### src/rtl/sync_detect.sv
// sync_detect: frame sync hunter with payload delivery and flywheel header checking.
module sync_detect #(
  parameter int WIDTH = 2,
  parameter logic [WIDTH-1:0] SYNC_SYM = 2'b11,
  parameter int SYNC_LEN = 3,
  parameter int FRAME_LEN = 8,
  parameter int MAX_MISS = 2,
  localparam int IW = $clog2(FRAME_LEN),
  localparam int MW = $clog2(MAX_MISS + 1)
) (
  input  logic             clk,
  input  logic             rst_n,
  input  logic [WIDTH-1:0] in,
  input  logic             en,
  output logic             locked,
  output logic             frame_start,
  output logic             data_valid,
  output logic [WIDTH-1:0] data_out,
  output logic [IW-1:0]    sym_idx,
  output logic [MW-1:0]    miss_cnt
);
  localparam int RW = SYNC_LEN > 1 ? $clog2(SYNC_LEN) : 1;
  typedef enum logic [1:0] {HUNT, PAYLOAD, CHECK} state_t;
  state_t state_q;
  logic [RW-1:0] run_q;
  logic [IW-1:0] pos_q, idx_q;
  logic [MW-1:0] miss_q;
  logic [WIDTH-1:0] dout_q;
  logic bad_q, locked_q, fs_q, dv_q;
  logic match, bad_d, run_last;
  logic [MW-1:0] miss_d;
  always_comb begin
    match = in == SYNC_SYM;
    bad_d = bad_q | ~match;
    run_last = run_q == RW'(SYNC_LEN - 1);
    miss_d = miss_q + 1'b1;
  end
  always_ff @(posedge clk) begin
    if (!rst_n) begin
      state_q <= HUNT;
      run_q <= '0;
      pos_q <= '0;
      idx_q <= '0;
      miss_q <= '0;
      dout_q <= '0;
      bad_q <= 1'b0;
      locked_q <= 1'b0;
      fs_q <= 1'b0;
      dv_q <= 1'b0;
    end else begin
      dv_q <= 1'b0;
      fs_q <= 1'b0;
      if (en) begin
        case (state_q)
          HUNT: begin
            run_q <= match && !run_last ? run_q + 1'b1 : '0;
            if (match && run_last) begin
              state_q <= PAYLOAD;
              locked_q <= 1'b1;
            end
          end
          PAYLOAD: begin
            dv_q <= 1'b1;
            fs_q <= pos_q == '0;
            dout_q <= in;
            idx_q <= pos_q;
            pos_q <= pos_q == IW'(FRAME_LEN - 1) ? '0 : pos_q + 1'b1;
            if (pos_q == IW'(FRAME_LEN - 1)) begin
              state_q <= CHECK;
              run_q <= '0;
              bad_q <= 1'b0;
            end
          end
          CHECK: begin
            run_q <= run_last ? '0 : run_q + 1'b1;
            bad_q <= run_last ? 1'b0 : bad_d;
            // header verdict lands on its last symbol; a miss reaching MAX_MISS drops lock
            if (run_last) begin
              state_q <= bad_d && miss_d == MW'(MAX_MISS) ? HUNT : PAYLOAD;
              locked_q <= !(bad_d && miss_d == MW'(MAX_MISS));
              miss_q <= bad_d && miss_d != MW'(MAX_MISS) ? miss_d : '0;
            end
          end
          default: state_q <= HUNT;
        endcase
      end
    end
  end
  assign locked = locked_q;
  assign frame_start = fs_q;
  assign data_valid = dv_q;
  assign data_out = dout_q;
  assign sym_idx = idx_q;
  assign miss_cnt = miss_q;
endmodule

### config.mk
export PLATFORM = asap7
export DESIGN_NAME = sync_detect
export DESIGN_NICKNAME = d
export VERILOG_FILES = /design/src/rtl/sync_detect.sv
export SDC_FILE = /design/constraint.sdc
export NUM_CORES = 1
export LEC_CHECK = 0
export BUFFER_PORTS_ARGS = -buffer_cell BUFx3_ASAP7_75t_R
export CAP_MARGIN = 30
export CORE_MARGIN = 2
export CORE_UTILIZATION = 60
export CORNER = BC
export CTS_CLUSTER_DIAMETER = 40
export DETAILED_ROUTE_END_ITERATION = 6
export GPL_ROUTABILITY_DRIVEN = 0
export PLACE_DENSITY_LB_ADDON = 0.08
export SYNTH_ARGS = -nofsm -noshare
export SYNTH_HDL_FRONTEND = slang
export SYNTH_SLANG_ARGS = --single-unit
### constraint.sdc
# times in ps, capacitances in fF
create_clock -name clk -period 440 [get_ports clk]
set_input_delay 132 -clock clk [delete_from_list [all_inputs] [get_ports clk]]
set_output_delay 132 -clock clk [all_outputs]
set_load 2 [all_outputs]
==> reports/results.txt, run 1 <==
Status: completed
Async S/R FF share, synth: 0
CP max stage delay: 48 ps
Routed len/inst: 1.49 um
CTS tree: built
WHS: 44.6 ps
Worst EP required: 308 ps
Worst EP arrival: 113 ps
Synth Register Bits: 18
Final setup TNS: 0 ps
Main flop type after synthesis: DFFHQNx1
Slowest CP cell: DFFHQNx1
Via count: 905
Leakage Power: 9.74 nW
Reg-to-reg setup timing slack: 249 ps
Post-route ant nets: 0
DRT Wirelength: 221 um
Crit end category: primary output
Top-area cell type share of the netlist area: 0.381
Unique masters post-synth: 30
Dpl hpwl: 180 um
# nets final: 121
WS Path Type: reg -> out
Tot GR Track Use: 0.0377
Boundary Pins: 15
Syn Area/Cell: 0.134 um^2
Worst Setup Start Kind: register
Max Cap Violations: 0
Cell type with the largest total area after synthesis: DFFHQNx1
Maximum fanout along the worst path: 4
CTS clk-pin slew, worst paths: 22 ps
Core area: 21.6 um^2
Seq/Total Area, Yosys: 0.381
# clock sinks: 18
Setup Skew: 2.31 ps
Largest delay share family, worst path: flip-flops
Area Overhead vs Synth: 12.8%
Fmax: 4080 MHz
Tmin final: 245 ps
RSZ-0062 raised after global routing: false
Cts bufs inserted: 3
Die extent in x: 8.79 um
CTS H-tree lvls: 1
Port-buffer cells: 14
Hold/Removal Path Class: reg -> reg
Initial Util: 0.638
Grt total ovfl: 0
Mapped Cells: 103
Global-route wire length before repair: 387 um
Pre-antenna DRT Iters: 3
Final period util: 0.557
Fin. Hold Viols: 0
Die area: 77.2 um^2
Die extent in y: 8.79 um
Setup violations, final: 0
# fillers: 116
CP Cell Sequence: INVx1 -> BUFx3
Post-CTS setup buffers: 0
Worst VDD drop: 2.07 mV
DRC viols: 0
Share of layout cells above drive strength 1: 0.377
Number of global-route vias before repair: 859
Largest net degree at the start of global routing: 19
Worst-Margin Slew: 78.9 ps
Yosys Warn Count: 1
Ant diodes: 0
Relative slew slack: 0.754
Synth area leaders: DFFHQNx1 38%, NAND2x1 5.1%, OA211x2 5.1%
Mapped Nets: 108
Slew Viols, Final: 0
Via-per-instance ratio: 6.11
Synthesized cell area: 13.8 um^2
Iteration-0 DRC Markers: 22
Clock Latency Late Sink: 32 ps
Root Driver: BUFx2
Resize count post-CTS: 0
Top-count cell post-synth: DFFHQNx1
Max clock buf depth: 2
Commonest cells post-synth: 18 x DFFHQNx1, 13 x INVx1, 8 x NAND2x1, 7 x AND3x1
# rows: 17
Pwr dens: 6140 nW/um^2
CP Buf/Inv Count: 2
Hold buffer count at CTS: 0
power breakdown:
| group | leakage, nW | internal (W) | total, W | switching (W) |
|---|---|---|---|---|
| registers | 2.97 | 0.0000615 | 0.0000617 | 0.000000260 |
| clock network | 0.130 | 0.00000934 | 0.0000274 | 0.0000180 |
| logic | 6.64 | 0.00000245 | 0.00000623 | 0.00000377 |
worst paths after layout:
kind                                  from                       end  depth (start not counted)
hold / removal    miss_cnt[1]$_SDFFE_PN0P_  miss_cnt[1]$_SDFFE_PN0P_                          2
setup / recovery  miss_cnt[0]$_SDFFE_PN0P_               miss_cnt[0]                          2
setup reg to reg   state_q[0]$_SDFFE_PN0P_    frame_start$_SDFF_PN0_                          4
hold reg to reg   miss_cnt[1]$_SDFFE_PN0P_  miss_cnt[1]$_SDFFE_PN0P_                          2
layer usage:
layer / vias to the layer above / GRT usage / routed length [um]
M1: 375 / - / -
M2: 482 / 0.0772 / 87
M3: 34 / 0.0752 / 110
M4: 14 / 0.0143 / 13
M5: 0 / 0.0166 / 9
M6: 0 / 0 / 0
M7: - / 0 / 0
cells by family (layout without fill, tap and decap cells):
| family | count (synthesis) | count (layout) | synth area share |
|---|---|---|---|
| xor gates and xnor gates | 1 | 1 | 0.0117 |
| AOI/OAI and AO/OA | 24 | 24 | 0.216 |
| and+or+nand+nor | 37 | 37 | 0.279 |
| adders and majority gates | 1 | 1 | 0.00953 |
| buffers and inverters | 22 | 33 | 0.103 |
| DFF | 18 | 18 | 0.381 |
final cells by class:
cell class              count  area, um^2  share of cell area
clock buffers               3       0.219              0.0141
inverters                  16       0.744              0.0479
multi-input cells          63        7.10               0.457
flip-flops and latches     18        5.25               0.338
well taps                  34       0.991              0.0638
repair buffers             14        1.22              0.0789
per-stage QoR:
step | setup WS (ps) | total power (W) | instance area (um^2) | instances | util
after floorplan | 204 | 0.0000695 | 13.8 | 103 | -
after detailed placement | 185 | 0.0000705 | 15.3 | 145 | 0.710
after CTS | 195 | 0.0000956 | 15.5 | 148 | 0.720
after global placement | 187 | 0.0000704 | 15.3 | 145 | 0.710
final | 195 | 0.0000953 | 15.5 | 148 | 0.720
after global routing | 190 | 0.0000975 | 15.5 | 148 | 0.720
cells in the final DEF (no fill, tap or decap):
master	n
AND2x2	6
AND2x4	1
AND3x1	7
AND4x1	1
AND4x2	1
AND5x1	3
AO21x1	5
AO22x2	1
AO31x2	1
AOI211x1	2
AOI21x1	2
BUFx2	3
BUFx3	14
DFFHQNx1	18
INVx1	13
INVx2	3
MAJx2	1
NAND2x1	8
NOR2x1	3
NOR3x1	2
NOR3x2	1
OA211x2	6
OA21x2	3
OA31x2	1
OAI21x1	3
OR3x1	1
OR4x1	2
OR5x1	1
XNOR2x2	1
state kept, by name, indices dropped and copies added, names as in the netlist:
register     cells
miss_cnt         2
state_q          2
run_q            2
bad_q            1
pos_q            3
frame_start      1
locked           1
sym_idx          3
data_out         2
data_valid       1
worst min-delay path, stage by stage, from the launching register on:
cell,delay [ps]
DFFHQNx1,37
INVx1,9
AND3x1,12
Power figures use the tool's default switching activity.
==> inputs of run 2 (changes only) <==
--- a/config.mk
+++ b/config.mk
@@ -8,7 +8,7 @@
 export BUFFER_PORTS_ARGS = -buffer_cell BUFx3_ASAP7_75t_R
 export CAP_MARGIN = 30
 export CORE_MARGIN = 2
-export CORE_UTILIZATION = 60
+export CORE_UTILIZATION = 50
 export CORNER = BC
 export CTS_CLUSTER_DIAMETER = 40
 export DETAILED_ROUTE_END_ITERATION = 6
==> constraint.sdc (replaced) <==
# times in ps, capacitances in fF
create_clock -name clk -period 225 [get_ports clk]
set_input_delay 67.5 -clock clk [delete_from_list [all_inputs] [get_ports clk]]
set_output_delay 67.5 -clock clk [all_outputs]
set_load 2 [all_outputs]
==> reports/results.txt, run 2 (synthesis results as in run 1) <==
Initial Util: 0.546 (-0.0920)
Slowest CP cell: DFFHQNx1
CP Cell Sequence: INVx1 -> BUFx3
Final period util: 0.811
Hold buffer count at CTS: 0 (unchanged)
Sequential Power Share: 0.600 (-0.047)
CTS clk-pin slew, worst paths: 24 ps (+3 ps)
Slew Viols, Final: 0 (unchanged)
# nets final: 122 (+0.83%)
CTS H-tree lvls: 1 (unchanged)
Leakage Power: 9.99 nW (+2.5%)
Net Sw Power: 0.0000474 W (+110%)
Commonest non-fill, non-tap cell in the layout: DFFHQNx1
# rows: 18 (+1)
R2r worst-path depth: 4 (unchanged)
Tot GR Track Use: 0.0329 (-0.00483)
Area Overhead vs Synth: 14.7%
M2 WL: 85 um (-2.3%)
RSZ-0062 raised after global routing: false
Core area: 25.2 um^2 (+17%)
Logic pwr share: 0.061 (-0.004)
Clock power frac: 0.340 (+0.053)
Worst-Margin Slew: 56.7 ps (-22.2 ps)
Design area: 15.8 um^2 (+1.7%)
Pwr dens: 12700 nW/um^2 (+110%)
M3 WL: 103 um (-6.4%)
Status: completed
Internal power: 0.000154 W (+110%)
Post-CTS setup buffers: 0 (unchanged)
Reg-to-reg setup timing slack: 63 ps (-186 ps)
Via-per-instance ratio: 5.88 (-3.8%)
CP Buf/Inv Count: 2 (unchanged)
CP max stage delay: 48 ps (about the same)
Pre-antenna DRT Iters: 3 (unchanged)
Resize count post-CTS: 0 (unchanged)
Dpl cells: 148 (+2.1%)
Die extent in y: 9.25 um (+5.2%)
Largest delay share family, worst path: flip-flops
Root Driver: BUFx2
Worst EP required: 158 ps (-150 ps)
Relative slew slack: 0.823 (+0.0693)
R2R Path Start: state_q[1]$_SDFFE_PN0P_
Grt total ovfl: 0 (unchanged)
Maximum fanout along the worst path: 4 (unchanged)
Hold EP: miss_cnt[1]$_SDFFE_PN0P_
WS Path Type: reg -> out
Iteration-0 DRC Markers: 11 (-50%)
Crit end category: primary output
Fmax: 5480 MHz
Setup Skew: 2.71 ps (+0.395 ps)
Port-buffer cells: 14 (unchanged)
Post-route ant nets: 0 (unchanged)
Clock Latency Late Sink: 34 ps (about the same)
DRC viols: 0 (unchanged)
Number of global-route vias before repair: 884 (+2.9%)
Ant diodes: 0 (unchanged)
Dpl hpwl: 176 um (-2.6%)
Tmin final: 183 ps
Fin. Hold Viols: 0 (unchanged)
Die extent in x: 9.25 um (+5.2%)
Hold_sp: miss_cnt[1]$_SDFFE_PN0P_
Max Cap Violations: 0 (unchanged)
Placement Cell Area: 15.5 um^2 (+0.95%)
Worst EP arrival: 115 ps (+2 ps)
Worst VDD drop: 5.64 mV (+170%)
Total power: 0.000201 W (+110%)
Routed len/inst: 1.44 um (-3.5%)
# clock sinks: 18 (unchanged)
Share of layout cells above drive strength 1: 0.388 (+0.0107)
Global-route wire length before repair: 372 um (-3.9%)
DRT Wirelength: 219 um (-0.90%)
Sw Share: 0.235 (+0.00397)
Final setup TNS: 0 ps (unchanged)
Largest net degree at the start of global routing: 19 (unchanged)
M4 WL: 17 um (+31%)
Hold Path Stages: 2 (unchanged)
Setup violations, final: 0 (unchanged)
CTS tree: built
Die area: 85.5 um^2 (+11%)
Max clock buf depth: 2 (unchanged)
Worst Setup Start Kind: register
Via count: 894 (-1.2%)
Hold/Removal Path Class: reg -> reg
Worst R2R End: miss_cnt[0]$_SDFFE_PN0P_
Cts bufs inserted: 3 (unchanged)
Number of non-filler instances in the completed layout: 152 (+2.7%)
Boundary Pins: 15 (unchanged)
Util after Layout: 0.627 (-0.0933)
Most frequent cells in the layout: 18 x DFFHQNx1, 15 x BUFx3, 13 x INVx1, 8 x NAND2x1, 7 x AND3x1
run 2: cell types whose count changed in the layout (fill, tap and decap cells not counted), sizes merged:
| cell | before | now |
|---|---|---|
| BUF | 17 | 19 |
run 2: area by class of cell:
type	count	area, um^2
inverters	16	0.744
clock buffers	4	0.335
fillers	151	9.40
multi-input cells	63	7.10
flip-flops and latches	18	5.25
well taps	36	1.05
repair buffers	15	1.31
run 2: power groups by stage:
| stage | sequential, W | clock (W) | combinational [W] |
|---|---|---|---|
| after floorplan | 0.000126 | 0 | 0.0000104 |
| after detailed placement | 0.000126 | 0 | 0.0000122 |
| after global placement | 0.000126 | 0 | 0.0000121 |
| after CTS | 0.000121 | 0.0000691 | 0.0000122 |
| after global routing | 0.000121 | 0.0000728 | 0.0000127 |
| final | 0.000121 | 0.0000683 | 0.0000122 |
run 2: stage by stage:
step | hold WS, ps | worst slack (ps)
4_1_cts | 44.5 | 42.9
3_5_place_dp | 43.7 | 34.7
3_3_place_gp | 42.9 | 35.4
2_1_floorplan | 47.0 | 53.5
6_report | 44.2 | 42.5
5_1_grt | 46.1 | 38.6
run 2: how the worst max path moves through the flow:
stage                                         from  slack, ps  cells past startpoint                     end
after floorplan                                 en         54                      5  frame_start$_SDFF_PN0_
after global placement                          en         35                      4  frame_start$_SDFF_PN0_
after detailed placement                        en         35                      4  frame_start$_SDFF_PN0_
after CTS                 miss_cnt[0]$_SDFFE_PN0P_         43                      2             miss_cnt[0]
after global routing      miss_cnt[0]$_SDFFE_PN0P_         39                      2             miss_cnt[0]
final                     miss_cnt[0]$_SDFFE_PN0P_         42                      2             miss_cnt[0]
run 2: worst reg2reg max path, stage by stage (launching register included):
cell	delay, ps
DFFHQNx1	55
INVx2	24
AND5x1	40
AND3x1	22
OA21x2	16
run 2: routing by layer:
metal / part of all wire / global-route usage / up-vias
M1: - / - / 378
M2: 0.39 / 0.0655 / 460
M3: 0.47 / 0.0626 / 43
M4: 0.078 / 0.0140 / 13
M5: 0.055 / 0.0189 / 0
M6: 0 / 0 / 0
M7: 0 / 0 / -
==> inputs of run 3 (changes only) <==
--- a/config.mk
+++ b/config.mk
@@ -5,10 +5,11 @@
 export SDC_FILE = /design/constraint.sdc
 export NUM_CORES = 1
 export LEC_CHECK = 0
+export ABC_AREA = 1
 export BUFFER_PORTS_ARGS = -buffer_cell BUFx3_ASAP7_75t_R
 export CAP_MARGIN = 30
 export CORE_MARGIN = 2
-export CORE_UTILIZATION = 50
+export CORE_UTILIZATION = 51
 export CORNER = BC
 export CTS_CLUSTER_DIAMETER = 40
 export DETAILED_ROUTE_END_ITERATION = 6
==> constraint.sdc (replaced) <==
# times in ps, capacitances in fF
create_clock -name clk -period 160 [get_ports clk]
set_input_delay 48 -clock clk [delete_from_list [all_inputs] [get_ports clk]]
set_output_delay 48 -clock clk [all_outputs]
set_load 2 [all_outputs]
==> reports/results.txt, run 3 <==
Setup Skew: 3.09 ps (+0.380 ps)
Cell type with the largest total area after synthesis: DFFHQNx1
Net Sw Power: 0.0000713 W (+51%)
Sw Share: 0.246 (+0.0104)
Async S/R FF share, synth: 0 (unchanged)
Max Cap Violations: 0 (unchanged)
Number of non-filler instances in the completed layout: 176 (+16%)
Logic pwr share: 0.082 (+0.021)
Iteration-0 DRC Markers: 13 (+2)
Routed len/inst: 1.38 um (-4.6%)
Top-count cell post-synth: INVx1
Internal power: 0.000219 W (+42%)
Hold_sp: rst_n
Worst-Margin Slew: 53.9 ps (-2.76 ps)
Clock power frac: 0.333 (-0.007)
Hold/Removal Path Class: in -> reg
Mapped Cells: 115 (+12%)
Synth Register Bits: 18 (unchanged)
Top-area cell type share of the netlist area: 0.370 (-0.0114)
Post-route ant nets: 0 (unchanged)
Hold buffer count at CTS: 0 (unchanged)
Util after Layout: 0.689 (+0.0625)
Commonest cells post-synth: 22 x INVx1, 18 x DFFHQNx1, 17 x NAND2x1, 11 x OA21x2, 10 x NOR2x1
Final period util: 0.971
Grt total ovfl: 0 (unchanged)
Sequential Power Share: 0.585 (-0.015)
Root Driver: BUFx2
Leakage Power: 11.3 nW (+13%)
Final setup TNS: 0 ps (unchanged)
Relative slew slack: 0.831 (+0.00862)
Main flop type after synthesis: DFFHQNx1
Maximum fanout along the worst path: 5 (+1)
Fin worst setup slack: 4.59 ps (-37.9 ps)
Boundary Pins: 15 (unchanged)
Worst Setup Start Kind: register
Cts bufs inserted: 3 (unchanged)
Clock Latency Late Sink: 34 ps (about the same)
Tot GR Track Use: 0.0360 (+0.00314)
Most frequent cells in the layout: 23 x BUFx3, 22 x INVx1, 18 x DFFHQNx1, 17 x NAND2x1, 11 x OA21x2
Commonest non-fill, non-tap cell in the layout: BUFx3
Share of layout cells above drive strength 1: 0.343 (-0.0451)
Synthesized cell area: 14.2 um^2 (+3.1%)
Resize count post-CTS: 0 (unchanged)
CTS tree: built
Status: completed
Die area: 86.0 um^2 (+0.61%)
Crit path from: state_q[0]$_SDFFE_PN0P_
Largest net degree at the start of global routing: 11 (-8)
Number of global-route vias before repair: 928 (+5.0%)
Unique masters post-synth: 22 (-27%)
Worst EP arrival: 182 ps (+67 ps)
# fillers: 142 (-6.0%)
Post-CTS setup buffers: 0 (unchanged)
# rows: 18 (unchanged)
DRC viols: 0 (unchanged)
Global-route wire length before repair: 415 um (+12%)
Die extent in y: 9.27 um (+0.30%)
WS Path Type: reg -> reg
Via-per-instance ratio: 5.48 (-6.9%)
R2R Path Start: state_q[0]$_SDFFE_PN0P_
DRT Wirelength: 242 um (+11%)
Worst EP required: 187 ps (+29 ps)
Fin. Hold Viols: 0 (unchanged)
Reg-to-reg setup timing slack: 5 ps (-59 ps)
Pre-antenna DRT Iters: 2 (-1)
Area Overhead vs Synth: 22.4%
CTS clk-pin slew, worst paths: 25 ps (about the same)
RSZ-0062 raised after global routing: false
Core area: 25.2 um^2 (unchanged)
Setup violations, final: 0 (unchanged)
Pwr dens: 16700 nW/um^2 (+31%)
Tmin final: 155 ps
Seq/Total Area, Yosys: 0.370 (-0.0114)
Max clock buf depth: 2 (unchanged)
Syn Area/Cell: 0.123 um^2 (-7.7%)
Fmax: 6430 MHz
Ant diodes: 0 (unchanged)
Dpl hpwl: 204 um (+16%)
Die extent in x: 9.27 um (+0.30%)
Dpl cells: 170 (+15%)
# clock sinks: 18 (unchanged)
Initial Util: 0.563 (+0.0168)
Via count: 964 (+7.8%)
Dpl ws: 3.35 ps (-31.3 ps)
# nets final: 146 (+20%)
Mapped Nets: 120 (+11%)
Slew Viols, Final: 0 (unchanged)
Yosys Warn Count: 1 (unchanged)
Port-buffer cells: 14 (unchanged)
Worst VDD drop: 6.83 mV (+21%)
Crit end category: register
Synth area leaders: DFFHQNx1 37%, NAND2x1 10%, OA21x2 7.9%
CTS H-tree lvls: 1 (unchanged)
[run 3: changes by cell type after synthesis, sizes merged, moves of 3 or more]
cell and delta:
NAND2 +10, NOR2 +10, OA21 +8, AOI21 +7
INV +7, OA211 -5, AND2 -4, AND3 -4
BUF -4, AND5 -3, NAND3 +3
[run 3: through the flow]
step / total power [W] / cell area [um^2] / hold WS (ps)
after floorplan: 0.000193 / 14.2 / 41.6
after global placement: 0.000200 / 16.9 / 43.0
after detailed placement: 0.000201 / 16.9 / 44.2
after CTS: 0.000290 / 17.2 / 28.9
after global routing: 0.000298 / 17.4 / 26.7
final: 0.000290 / 17.4 / 29.0
[run 3: worst max-delay path, cell delays in order, from the launching register on]
cell      delay [ps]
DFFHQNx1          56
INVx1             23
AND3x1            32
OA21x2            21
OA21x2            15
[run 3: path summary, 6_finish.rpt]
path / to / cells after the start
max: sym_idx[2]$_SDFFE_PN0P_ / 4
max reg2reg: sym_idx[2]$_SDFFE_PN0P_ / 4
min reg2reg: locked$_SDFFE_PN0P_ / 3
min: sym_idx[0]$_SDFFE_PN0P_ / 2
[run 3: power groups by stage]
stage / clock, W / sequential, W / combinational (W)
floorplan: 0 / 0.000177 / 0.0000162
global placement: 0 / 0.000177 / 0.0000235
detailed placement: 0 / 0.000177 / 0.0000238
CTS: 0.0000969 / 0.000170 / 0.0000239
global route: 0.000103 / 0.000170 / 0.0000248
finish: 0.0000967 / 0.000170 / 0.0000238
[run 3: layout make-up]
cell class,count,area [um^2],area share
flip-flops and latches,18,5.25,0.302
repair buffers,23,2.01,0.116
well taps,36,1.05,0.0605
inverters,23,1.06,0.0613
clock buffers,4,0.335,0.0193
multi-input cells,72,7.65,0.441
[run 3: kinds of logic after synthesis]
logic type      after synthesis  share of synthesized area
compound gates               30                      0.237
buf+inv                      25                     0.0904
flops                        18                      0.370
simple gates                 42                      0.302
[run 3: per-layer routing]
metal	vias up	track usage	wire (um)
M7	-	0	0
M6	0	0	0
M5	0	0.00990	7
M4	15	0.0205	15
M3	30	0.0693	121
M2	508	0.0758	98
M1	411	-	-
